**src/rtl/pattern_matcher.sv**
```systemverilog
`default_nettype none
// ============================================================================
// pattern_matcher : serial N-bit window compared against P masked patterns
// Revision 1.0
// ============================================================================
module pattern_matcher #(
  parameter int N  = 3,
  parameter int P  = 2,
  parameter int CW = 8
) (
  input  logic                                 clock,
  input  logic                                 reset_n,
  input  logic                                 i,
  input  logic                                 i_valid,
  input  logic                                 overlap,
  input  logic                                 cfg_we,
  input  logic [((P > 1) ? $clog2(P) : 1)-1:0] cfg_sel,
  input  logic [N-1:0]                         cfg_pat,
  input  logic [N-1:0]                         cfg_mask,
  input  logic                                 clear,
  output logic [P-1:0]                         o,
  output logic                                 any,
  output logic [CW-1:0]                        count
);

  localparam int SW = (P > 1) ? $clog2(P) : 1;
  localparam int FW = $clog2(N + 1);
  localparam logic [FW-1:0] FILL_FULL = FW'(N);
  localparam logic [CW-1:0] COUNT_MAX = {CW{1'b1}};

  typedef enum logic [0:0] {
    FILLING = 1'b0,
    ARMED   = 1'b1
  } state_t;

  state_t              state_q, state_d;
  logic [N-1:0]        window_q, window_d;
  logic [FW-1:0]       fill_q, fill_d;
  logic [P-1:0][N-1:0] pat_q, pat_d;
  logic [P-1:0][N-1:0] mask_q, mask_d;
  logic [P-1:0]        o_q, o_d;
  logic                any_q, any_d;
  logic [CW-1:0]       count_q, count_d;

  logic [N-1:0]        win_nxt;
  logic [FW-1:0]       fill_nxt;
  logic [P-1:0]        hit;

  assign win_nxt  = {window_q[N-2:0], i};
  assign fill_nxt = (state_q == ARMED) ? FILL_FULL : fill_q + FW'(1);

  // Hits always use the pattern/mask registers as they were before this edge.
  generate
    for (genvar k = 0; k < P; k++) begin : g_hit
      assign hit[k] = i_valid && (fill_nxt == FILL_FULL) && (|mask_q[k]) &&
                      (((win_nxt ^ pat_q[k]) & mask_q[k]) == '0);
    end
  endgenerate

  always_comb begin
    window_d = window_q;
    fill_d   = fill_q;
    state_d  = state_q;
    pat_d    = pat_q;
    mask_d   = mask_q;
    o_d      = hit;
    any_d    = |hit;
    count_d  = count_q;

    if (i_valid) begin
      window_d = win_nxt;
      if ((|hit) && !overlap) begin
        fill_d = '0;
      end else begin
        fill_d = fill_nxt;
      end
    end
    state_d = (fill_d == FILL_FULL) ? ARMED : FILLING;

    if (clear) begin
      count_d = '0;
    end else if ((|hit) && (count_q != COUNT_MAX)) begin
      count_d = count_q + CW'(1);
    end

    // Out-of-range selects simply match no slot.
    if (cfg_we) begin
      for (int k = 0; k < P; k++) begin
        if (cfg_sel == SW'(k)) begin
          pat_d[k]  = cfg_pat;
          mask_d[k] = cfg_mask;
        end
      end
    end
  end

  always_ff @(posedge clock or negedge reset_n) begin
    if (!reset_n) begin
      state_q  <= FILLING;
      window_q <= '0;
      fill_q   <= '0;
      o_q      <= '0;
      any_q    <= 1'b0;
      count_q  <= '0;
      for (int k = 0; k < P; k++) begin
        pat_q[k]  <= (k == 0) ? {N{1'b1}} : N'(1);
        mask_q[k] <= (k < 2) ? {N{1'b1}} : {N{1'b0}};
      end
    end else begin
      state_q  <= state_d;
      window_q <= window_d;
      fill_q   <= fill_d;
      pat_q    <= pat_d;
      mask_q   <= mask_d;
      o_q      <= o_d;
      any_q    <= any_d;
      count_q  <= count_d;
    end
  end

  assign o     = o_q;
  assign any   = any_q;
  assign count = count_q;

endmodule
`default_nettype wire

```
**config.mk**
```make
export PLATFORM = ihp-sg13g2
export DESIGN_NAME = pattern_matcher
export DESIGN_NICKNAME = d
export VERILOG_FILES = /design/src/rtl/pattern_matcher.sv
export SDC_FILE = /design/constraint.sdc
export NUM_CORES = 1
export LEC_CHECK = 0
export ABC_AREA = 1
export BUFFER_PORTS_ARGS = -buffer_cell sg13g2_buf_2
export CAP_MARGIN = 10
export CORE_UTILIZATION = 50
export CTS_CLUSTER_DIAMETER = 200
export DETAILED_ROUTE_END_ITERATION = 8
export GPL_ROUTABILITY_DRIVEN = 0
export PLACE_DENSITY = 0.76
export SYNTH_ARGS = -nofsm -noshare
export SYNTH_HDL_FRONTEND = slang
export SYNTH_SLANG_ARGS = --single-unit
```
**constraint.sdc**
```tcl
create_clock -name clock -period 1.1 [get_ports clock]
set_input_delay 0.33 -clock clock [delete_from_list [all_inputs] [get_ports clock]]
set_output_delay 0.33 -clock clock [all_outputs]
set_load 0.05 [all_outputs]
```
* Yosys cells after proc, flatten, opt, wreduce, memory -nomap -nowiden
Index checks and enable logic that the tools add are counted.
** Cells by class
- $add $sub $neg :: 2
- Eq/ne operators :: 3
- Muxes and demuxes :: 6
- Bitwise logic cells :: 5
- Reduce and logical (&&, ||, !) cells :: 16
** Operators by type and width (count)
- $mux W8 :: 2
- $add A8 B1 Y8 const B :: 1
- $ne A8 B8 Y1 const B :: 1
- $logic_and A1 B1 Y1 :: 7
- $and A3 B3 Y3 :: 2
- $logic_not A3 Y1 :: 2
- $mux W2 :: 3
- $reduce_or A3 Y1 :: 2
- $xor A3 B3 Y3 :: 2
- $eq A2 B2 Y1 const B :: 2
- $reduce_and A2 Y1 :: 2
- $add A2 B1 Y2 const B :: 1
- $reduce_bool A2 Y1 :: 1
- $reduce_or A2 Y1 :: 1
- $logic_not A1 Y1 :: 1
- $mux W1 :: 1
- $not A1 Y1 :: 1
** Word-level totals
- Register bits :: 28
- Bits of input ports :: 14
- Output and inout port bits :: 11

* Depth between registers and ports, before layout
Gate-level depths: netlist of run 1.
- Word-level depth :: 12
- Gate-level depth with buffers :: 11
- Depth with buffers taken out :: 11

* Worst setup path after synthesis of run 1
Ideal clock, no wire load.
- Path kind :: flip-flop to flip-flop
- From :: register count_q[1] (netlist: count[1])
- To :: register count_q[2] (netlist: count[2])
- Arrival :: 1.089 ns
- Data required time :: 0.980 ns
- Path slack :: -0.109 ns
- Stages on the path, launching flop included :: 12
- Cells stage by stage :: dfrbpq_1 -> nand2_2 -> nor2b_2 -> nand2_2 -> nor2b_2 -> nand2_2 -> nor2b_2 -> nand2_2 -> nand2_2 -> nand2_2 -> nand2_1 -> nand2_1
** Between the ends
- Longest elaborated chain between the ends :: 3
- Elaborated cells between the ends (all ways) :: 6
- Classes of those cells :: add/sub (1); eq/ne (1); mux (2); reduce/logical (2)
** RTL lines
- from (decl) :: line 43 : logic [CW-1:0] count_q, count_d;
- from (signal assigned) :: line 117 : count_q <= count_d;
- $add A8 B1 Y8 or $ne A8 B8 Y1 (tied branches) :: line 83, 82
- $mux W8 or $logic_and A1 B1 Y1 (tied branches) :: line 82 : end else if ((|hit) && (count_q != COUNT_MAX)) begin
- $mux W8 or $reduce_bool A2 Y1 (tied branches)
Several ways; a longest one is shown, not always the timed one. The select of a mux whose other input is x is not followed.
A chain may end at the register's enable or synchronous reset.

* Final worst setup path of run 1
- From :: register count_q[1] (netlist: count[1])
- To :: register count_q[3] (netlist: count[3])
The elaborated chain is that of the path after synthesis.

==> run_summary.xml, run 1 <==
<?xml version="1.0" encoding="UTF-8"?>
<metrics>
  <group name="outcome">
    <metric name="status" unit="">finished, final reports clean</metric>
  </group>
  <group name="logic_synthesis">
    <metric name="ys.warnings.count" unit="">1</metric>
    <metric name="synth_top_cell_area_share" unit="%">56.1</metric>
    <metric name="synth.yosys.seq_area_share" unit="%">56.1</metric>
    <metric name="synth.area.top_cells" unit="">sg13g2_dfrbpq_1, sg13g2_nand2_1, sg13g2_o21ai_1, sg13g2_nor2_1, sg13g2_nand2_2</metric>
    <metric name="flip_flop_and_latch_count_after_synthesis" unit="">28</metric>
    <metric name="netlist_instances" unit="">155</metric>
    <metric name="synth_cell_type_count" unit="">17</metric>
    <metric name="ys.flop_type" unit="">sg13g2_dfrbpq_1</metric>
    <metric name="synth.avg_cell_area" unit="µm²">15.8</metric>
    <metric name="synth_area" unit="mm²">0.00245</metric>
    <metric name="synth_nets" unit="">169</metric>
    <metric name="yosysTopAreaCell" unit="">sg13g2_dfrbpq_1</metric>
  </group>
  <group name="detailed_routing">
    <metric name="wl_metal4" unit="µm">146</metric>
    <metric name="remaining_routing_drc_violations" unit="">0</metric>
    <metric name="wl_metal2" unit="µm">2370</metric>
    <metric name="detail_route.iter0.violations" unit="">67</metric>
    <metric name="routed-wl-metal3" unit="µm">1820</metric>
    <metric name="drt-total-wl" unit="µm">4330</metric>
    <metric name="final_antenna_net_count" unit="">0</metric>
    <metric name="wire_per_inst" unit="µm">20.4</metric>
    <metric name="first_pass_iters" unit="">4</metric>
    <metric name="routed-via-count" unit="">1179</metric>
    <metric name="detail_route.vias_per_cell" unit="">5.56</metric>
  </group>
  <group name="grt">
    <metric name="groute.usage.overall" unit="%">5.94</metric>
    <metric name="first_pass_grt_wire_length" unit="µm">7170</metric>
    <metric name="globalRouteOverflowTotal" unit="">0</metric>
    <metric name="antenna_found_initial" unit="">0</metric>
    <metric name="grt_start_max_net_pins" unit="">9</metric>
    <metric name="first_global_vias" unit="">1223</metric>
  </group>
  <group name="timing">
    <metric name="final-setup-viol-count" unit="">0</metric>
    <metric name="post-route-min-period" unit="ns">1.09</metric>
    <metric name="max-slew-margin-rel" unit="%">90.7</metric>
    <metric name="slew_at_the_pin_closest_to_its_max_slew_limit" unit="ns">0.233</metric>
    <metric name="drv_fanout" unit="">0</metric>
    <metric name="final_critical_path_setup_slack" unit="ns">0.0117</metric>
    <metric name="skew" unit="ns">0.00421</metric>
    <metric name="slew_viol_final" unit="">0</metric>
    <metric name="unrepaired_setup_endpoints_after_global_routing" unit="">true</metric>
    <metric name="fmax" unit="GHz">0.919</metric>
    <metric name="report.final.hold_viol_count" unit="">0</metric>
    <metric name="fin_crit_sh" unit="%">98.9</metric>
  </group>
  <group name="finish">
    <metric name="syn2layout_area_growth" unit="%">21.0</metric>
    <metric name="final_cells" unit="">212</metric>
    <metric name="n_antenna_cell" unit="">0</metric>
    <metric name="layout.cell_area.non_filler" unit="mm²">0.00296</metric>
    <metric name="final_layout_size_suffix_gt1_share" unit="%">24.1</metric>
    <metric name="design.final.nets" unit="">225</metric>
    <metric name="postLayoutCoreUtil" unit="%">62.5</metric>
  </group>
  <group name="floorplanning">
    <metric name="die_w" unit="µm">105</metric>
    <metric name="die-area" unit="mm²">0.0110</metric>
    <metric name="floorplan.tapcells" unit="">0</metric>
    <metric name="core.rowCount" unit="">18</metric>
    <metric name="top_level_ports" unit="">25</metric>
    <metric name="floorplan.core_area" unit="mm²">0.00474</metric>
    <metric name="fp.dieH" unit="µm">105</metric>
    <metric name="start_util" unit="%">51.6</metric>
  </group>
  <group name="placement">
    <metric name="place.detailed.instances" unit="">196</metric>
    <metric name="dpl_cell_area" unit="mm²">0.00279</metric>
    <metric name="place.port_buffers" unit="">24</metric>
    <metric name="detailedPlacementHpwl" unit="µm">3370</metric>
    <metric name="place_worst_setup_slack" unit="ns">-0.158</metric>
  </group>
  <group name="power_and_ir_drop">
    <metric name="peakVddDrop" unit="mV">8.65</metric>
    <metric name="cellLeakagePower" unit="nW">124</metric>
    <metric name="total_power" unit="W">0.00248</metric>
    <metric name="pwr_density_cell" unit="mW/mm²">839</metric>
  </group>
  <group name="worst_setup_path">
    <metric name="setup.worst_path.class" unit="">register to register</metric>
    <metric name="timing.rr.end" unit="">count[3]</metric>
    <metric name="cp_data_arrival_time" unit="ns">1.17</metric>
    <metric name="critPathRequiredTime" unit="ns">1.18</metric>
    <metric name="slowest_delay" unit="ns">0.21</metric>
    <metric name="cp-start-kind" unit="">register</metric>
    <metric name="crit_path_max_fanout" unit="">8</metric>
    <metric name="slowest_stage" unit="">sg13g2_dfrbpq_2</metric>
    <metric name="worstRegToRegCells" unit="">11</metric>
    <metric name="worst_path_most_repeated_cell" unit="">sg13g2_nand2_2</metric>
    <metric name="critical_path.reg2reg.startpoint" unit="">count[1]</metric>
    <metric name="cp-end-kind" unit="">register</metric>
    <metric name="rrSetupSlack" unit="ns">0.01</metric>
    <metric name="crit_chain" unit="">nand2_2 &gt; nor2b_2 &gt; nand2_2 &gt; nor2b_2 &gt; nand2_2 &gt; nor2b_2 &gt; nand2_2 &gt; nand2_2 &gt; nand2_2 &gt; nand2_1 &gt; nand2_1</metric>
  </group>
  <group name="clocking">
    <metric name="cts-htree-levels" unit="">2</metric>
    <metric name="worst_setup_hold_path_clk_slew" unit="ns">0.05</metric>
    <metric name="tritoncts" unit="">built</metric>
    <metric name="max_root_sink_buffers" unit="">2</metric>
    <metric name="clk_latency" unit="ns">0.20</metric>
    <metric name="cts_made_buffers" unit="">5</metric>
    <metric name="tritoncts_num_sinks" unit="">28</metric>
    <metric name="cts_root_buf" unit="">sg13g2_buf_4</metric>
  </group>
  <group name="min_path">
    <metric name="hold_path.startpoint" unit="">cfg_mask[0]</metric>
    <metric name="hold_path_end" unit="">mask_q[3]</metric>
    <metric name="whs_path_depth" unit="">2</metric>
    <metric name="min_path_type" unit="">input pin to register</metric>
  </group>
  <group name="run">
    <metric name="max_cap_check_violation_count" unit="">0</metric>
  </group>
</metrics>
## cells in the final DEF (no fill, tap or decap), types with 2 or more instances in the layout
cell type and instances:
sg13g2_a21oi_1 4, sg13g2_buf_1 28, sg13g2_buf_2 25, sg13g2_buf_4 5
sg13g2_dfrbpq_1 24, sg13g2_dfrbpq_2 4, sg13g2_inv_1 15, sg13g2_mux2_1 2
sg13g2_nand2_1 33, sg13g2_nand2_2 10, sg13g2_nand2b_1 3, sg13g2_nand3_1 9
sg13g2_nor2_1 13, sg13g2_nor2b_1 8, sg13g2_nor2b_2 4, sg13g2_nor3_1 6
sg13g2_o21ai_1 13, sg13g2_xnor2_1 3
## flip-flops by register name, indices dropped and copies added, names as in the netlist
signal and flops:
mask_q 6, count 8, o 2, pat_q 6, any 1, fill_q 2
state_q 1, window_q 2
## logic make-up (layout without fill, tap and decap cells)
logic type      count (synthesis)  after routing  share of synthesized area, %
xor+xnor                        3              3                          1.78
buf+inv                        17             74                          3.93
simple gates                   87             87                          29.8
flops                          28             28                          56.1
compound gates                 18             18                          6.90
mux                             2              2                          1.48
## cells in the mapped netlist (3+ instances only)
cell	instances
sg13g2_nor2b_2	3
sg13g2_dfrbpq_1	28
sg13g2_nand2b_1	3
sg13g2_a21oi_1	4
sg13g2_nor3_1	6
sg13g2_nand2_2	9
sg13g2_inv_1	15
sg13g2_nand3_1	9
sg13g2_nand2_1	34
sg13g2_nor2b_1	9
sg13g2_xnor2_1	3
sg13g2_o21ai_1	13
sg13g2_nor2_1	14
## where the power goes
| group | total [W] | internal (W) | switching, W |
|---|---|---|---|
| Sequential | 0.00163 | 0.00157 | 0.0000594 |
| Clock | 0.000415 | 0.000199 | 0.000216 |
| Combinational | 0.000442 | 0.000175 | 0.000267 |
| Total | 0.00248 | 0.00194 | 0.000542 |
## what timing repair did
action / 4_1_cts / 5_1_grt
hold buffers: 0 / 0
cloned: 0 / 0
pin swaps: 1 / 1
setup buffers: 1 / 7
gates resized for setup: 0 / 4
setup endpoints to repair: 5 / 7
## layer usage
| metal | global-route usage (%) | share of wire [%] | up-vias |
|---|---|---|---|
| Metal1 | - | - | 624 |
| Metal4 | 0 | 3.4 | 0 |
| Metal2 | 15.7 | 55 | 529 |
| Metal3 | 8.92 | 42 | 26 |
| Metal5 | 0 | 0 | - |
## worst max-delay path by stage
| stage | start | to | slack, ns |
|---|---|---|---|
| after floorplan | count[0] | count[3] | -0.009 |
| after global placement | i_valid | count[0] | -0.11 |
| after detailed placement | i_valid | count[4] | -0.16 |
| after CTS | count[0] | count[5] | 0.006 |
| after global routing | count[1] | count[3] | -0.06 |
| final | count[1] | count[3] | 0.01 |
## layout make-up
type                       instances  area [µm²]
clock buffer                       8        94.3
fill                             255        1780
inverter                          16        88.9
multi-input combinational        110         989
sequential                        28        1380
timing repair buffer              50         408
## through the flow
stage               setup TNS [ns]  hold WS, ns
floorplan                  -0.0419        0.276
global placement            -0.886        0.293
detailed placement           -1.31        0.298
CTS                              0        0.269
global route                -0.288        0.262
finish                           0        0.276
## worst max-delay path: cells and delay by family (launching register included)
kind / cells / cell delay [ns]
flip-flops: 1 / 0.21
AND/OR/NAND/NOR: 11 / 0.77
Note: power is estimated with default switching activity, not from simulation.
==> run 2, diff against run 1 <==
==> constraint.sdc (replaced) <==
create_clock -name clock -period 0.9 [get_ports clock]
set_input_delay 0.27 -clock clock [delete_from_list [all_inputs] [get_ports clock]]
set_output_delay 0.27 -clock clock [all_outputs]
set_load 0.05 [all_outputs]
==> run_summary.xml, run 2 (synthesized netlist as in run 1, its figures left out) <==
<?xml version="1.0" encoding="UTF-8"?>
<metrics>
  <group name="floorplanning">
    <metric name="top_level_ports" unit="">25</metric>
    <metric name="die_w" unit="µm">105</metric>
    <metric name="die-area" unit="mm²">0.0110</metric>
    <metric name="floorplan.core_area" unit="mm²">0.00474</metric>
    <metric name="start_util" unit="%">51.6</metric>
    <metric name="fp.dieH" unit="µm">105</metric>
    <metric name="core.rowCount" unit="">18</metric>
    <metric name="floorplan.tapcells" unit="">0</metric>
  </group>
  <group name="timing">
    <metric name="fmax" unit="GHz">0.928</metric>
    <metric name="final_critical_path_setup_slack" unit="ns">-0.178</metric>
    <metric name="unrepaired_setup_endpoints_after_global_routing" unit="">true</metric>
    <metric name="slew_at_the_pin_closest_to_its_max_slew_limit" unit="ns">0.154</metric>
    <metric name="slew_viol_final" unit="">0</metric>
    <metric name="fin_crit_sh" unit="%">120</metric>
    <metric name="max-slew-margin-rel" unit="%">93.9</metric>
    <metric name="final-setup-viol-count" unit="">12</metric>
    <metric name="final.setup.tns" unit="ns">-1.73</metric>
    <metric name="skew" unit="ns">0.00742</metric>
    <metric name="report.final.hold_viol_count" unit="">0</metric>
    <metric name="post-route-min-period" unit="ns">1.08</metric>
    <metric name="drv_fanout" unit="">0</metric>
  </group>
  <group name="grt">
    <metric name="first_global_vias" unit="">1298</metric>
    <metric name="antenna_found_initial" unit="">0</metric>
    <metric name="groute.usage.overall" unit="%">6.32</metric>
    <metric name="first_pass_grt_wire_length" unit="µm">7660</metric>
    <metric name="globalRouteOverflowTotal" unit="">0</metric>
    <metric name="grt_start_max_net_pins" unit="">9</metric>
  </group>
  <group name="clocking">
    <metric name="tritoncts_num_sinks" unit="">28</metric>
    <metric name="cts-htree-levels" unit="">2</metric>
    <metric name="post_cts_hold_buffer_count" unit="">0</metric>
    <metric name="worst_setup_hold_path_clk_slew" unit="ns">0.05</metric>
    <metric name="max_root_sink_buffers" unit="">2</metric>
    <metric name="clk_latency" unit="ns">0.20</metric>
    <metric name="cts_root_buf" unit="">sg13g2_buf_4</metric>
    <metric name="tritoncts" unit="">built</metric>
    <metric name="cts_made_buffers" unit="">5</metric>
  </group>
  <group name="placement">
    <metric name="place_worst_setup_slack" unit="ns">-0.268</metric>
    <metric name="place.port_buffers" unit="">24</metric>
    <metric name="dpl_cell_area" unit="mm²">0.00302</metric>
    <metric name="detailedPlacementHpwl" unit="µm">3350</metric>
  </group>
  <group name="power_and_ir_drop">
    <metric name="cellLeakagePower" unit="nW">104</metric>
    <metric name="pwr_density_cell" unit="mW/mm²">952</metric>
    <metric name="peakVddDrop" unit="mV">8.37</metric>
    <metric name="total_power" unit="W">0.00326</metric>
  </group>
  <group name="finish">
    <metric name="most_common_library_cell_in_the_layout_ignoring_fill_and_taps" unit="">sg13g2_buf_1</metric>
    <metric name="syn2layout_area_growth" unit="%">39.9</metric>
    <metric name="design.final.nets" unit="">258</metric>
    <metric name="n_antenna_cell" unit="">0</metric>
    <metric name="largest_register_ffs" unit="">8</metric>
    <metric name="layout.cell_area.non_filler" unit="mm²">0.00342</metric>
    <metric name="final_layout_size_suffix_gt1_share" unit="%">34.7</metric>
    <metric name="layout.cells.most_common_list" unit="">sg13g2_buf_1, sg13g2_nand2_1, sg13g2_buf_2, sg13g2_nand2_2, sg13g2_dfrbpq_1</metric>
  </group>
  <group name="worst_setup_path">
    <metric name="critPathRequiredTime" unit="ns">0.99</metric>
    <metric name="cp_data_arrival_time" unit="ns">1.16</metric>
    <metric name="cp-end-kind" unit="">register</metric>
    <metric name="cp-start-kind" unit="">register</metric>
    <metric name="setup.worst_path.class" unit="">register to register</metric>
    <metric name="crit_path_max_fanout" unit="">7</metric>
  </group>
  <group name="detailed_routing">
    <metric name="wire_per_inst" unit="µm">19.0</metric>
    <metric name="detail_route.iter0.violations" unit="">76</metric>
    <metric name="detail_route.vias_per_cell" unit="">5.14</metric>
    <metric name="remaining_routing_drc_violations" unit="">0</metric>
    <metric name="routed-via-count" unit="">1260</metric>
    <metric name="drt-total-wl" unit="µm">4660</metric>
    <metric name="first_pass_iters" unit="">4</metric>
    <metric name="final_antenna_net_count" unit="">0</metric>
  </group>
  <group name="min_path">
    <metric name="min_path_type" unit="">input pin to register</metric>
  </group>
  <group name="outcome">
    <metric name="violations" unit="">setup timing</metric>
    <metric name="status" unit="">finished, violations left</metric>
  </group>
  <group name="run">
    <metric name="max_cap_check_violation_count" unit="">0</metric>
  </group>
</metrics>
-- run 2: final timing paths --
check,from,depth (start not counted),slack (ns),end
worst max-delay path,count[1],11,-0.18,count[5]
worst min-delay path,cfg_mask[0],2,0.22,mask_q[3]
worst max register to register,count[1],11,-0.18,count[5]
worst min register to register,count[7],2,0.31,count[7]
max in group asynchronous,reset_n,2,0.39,fill_q[0]
min in group asynchronous,reset_n,1,0.30,count[5]
-- run 2: layout make-up --
cell class	count	area, µm²
sequential	28	1390
fill	235	1310
multi-input combinational	110	1060
timing repair buffer	83	789
clock buffer	8	94.3
inverter	16	92.5
-- run 2: metal layers --
metal / part of all wire (%) / global-route usage, % / vias to the layer above / wire length, µm
Metal1: - / - / 693 / -
Metal2: 61 / 18.3 / 548 / 2830
Metal3: 37 / 7.98 / 19 / 1730
Metal4: 2.1 / 0.402 / 0 / 98
Metal5: 0 / 0 / - / 0
-- run 2: power breakdown --
group / internal (W) / switching (W)
clock: 0.000243 / 0.000260
combinational: 0.000359 / 0.000407
sequential: 0.00192 / 0.0000666
total: 0.00252 / 0.000734
-- run 2: timing repair --
action,4_1_cts,5_1_grt
resized for setup,18,27
pin swaps,9,12
endpoints found under the setup margin,15,20
setup buffers,9,6
-- run 2: critical path: stages, from the launching register on --
cell and delay, ns:
sg13g2_dfrbpq_2 0.20, sg13g2_nand2_2 0.06, sg13g2_nor2b_2 0.06, sg13g2_nand2_2 0.06, sg13g2_nor2b_2 0.07, sg13g2_nand2_2 0.06, sg13g2_nor2b_2 0.08, sg13g2_nand2_2 0.07
sg13g2_nand2_2 0.08, sg13g2_buf_1 0.10, sg13g2_nand3_1 0.10, sg13g2_nand2_2 0.04
-- run 2: through the flow --
stage	utilization, %	std cells	hold slack (ns)
after global routing	72.3	245	0.210
after CTS	68.9	241	0.213
after floorplan	-	155	0.276
after global placement	63.7	224	0.294
final	72.3	245	0.221
after detailed placement	63.7	224	0.302
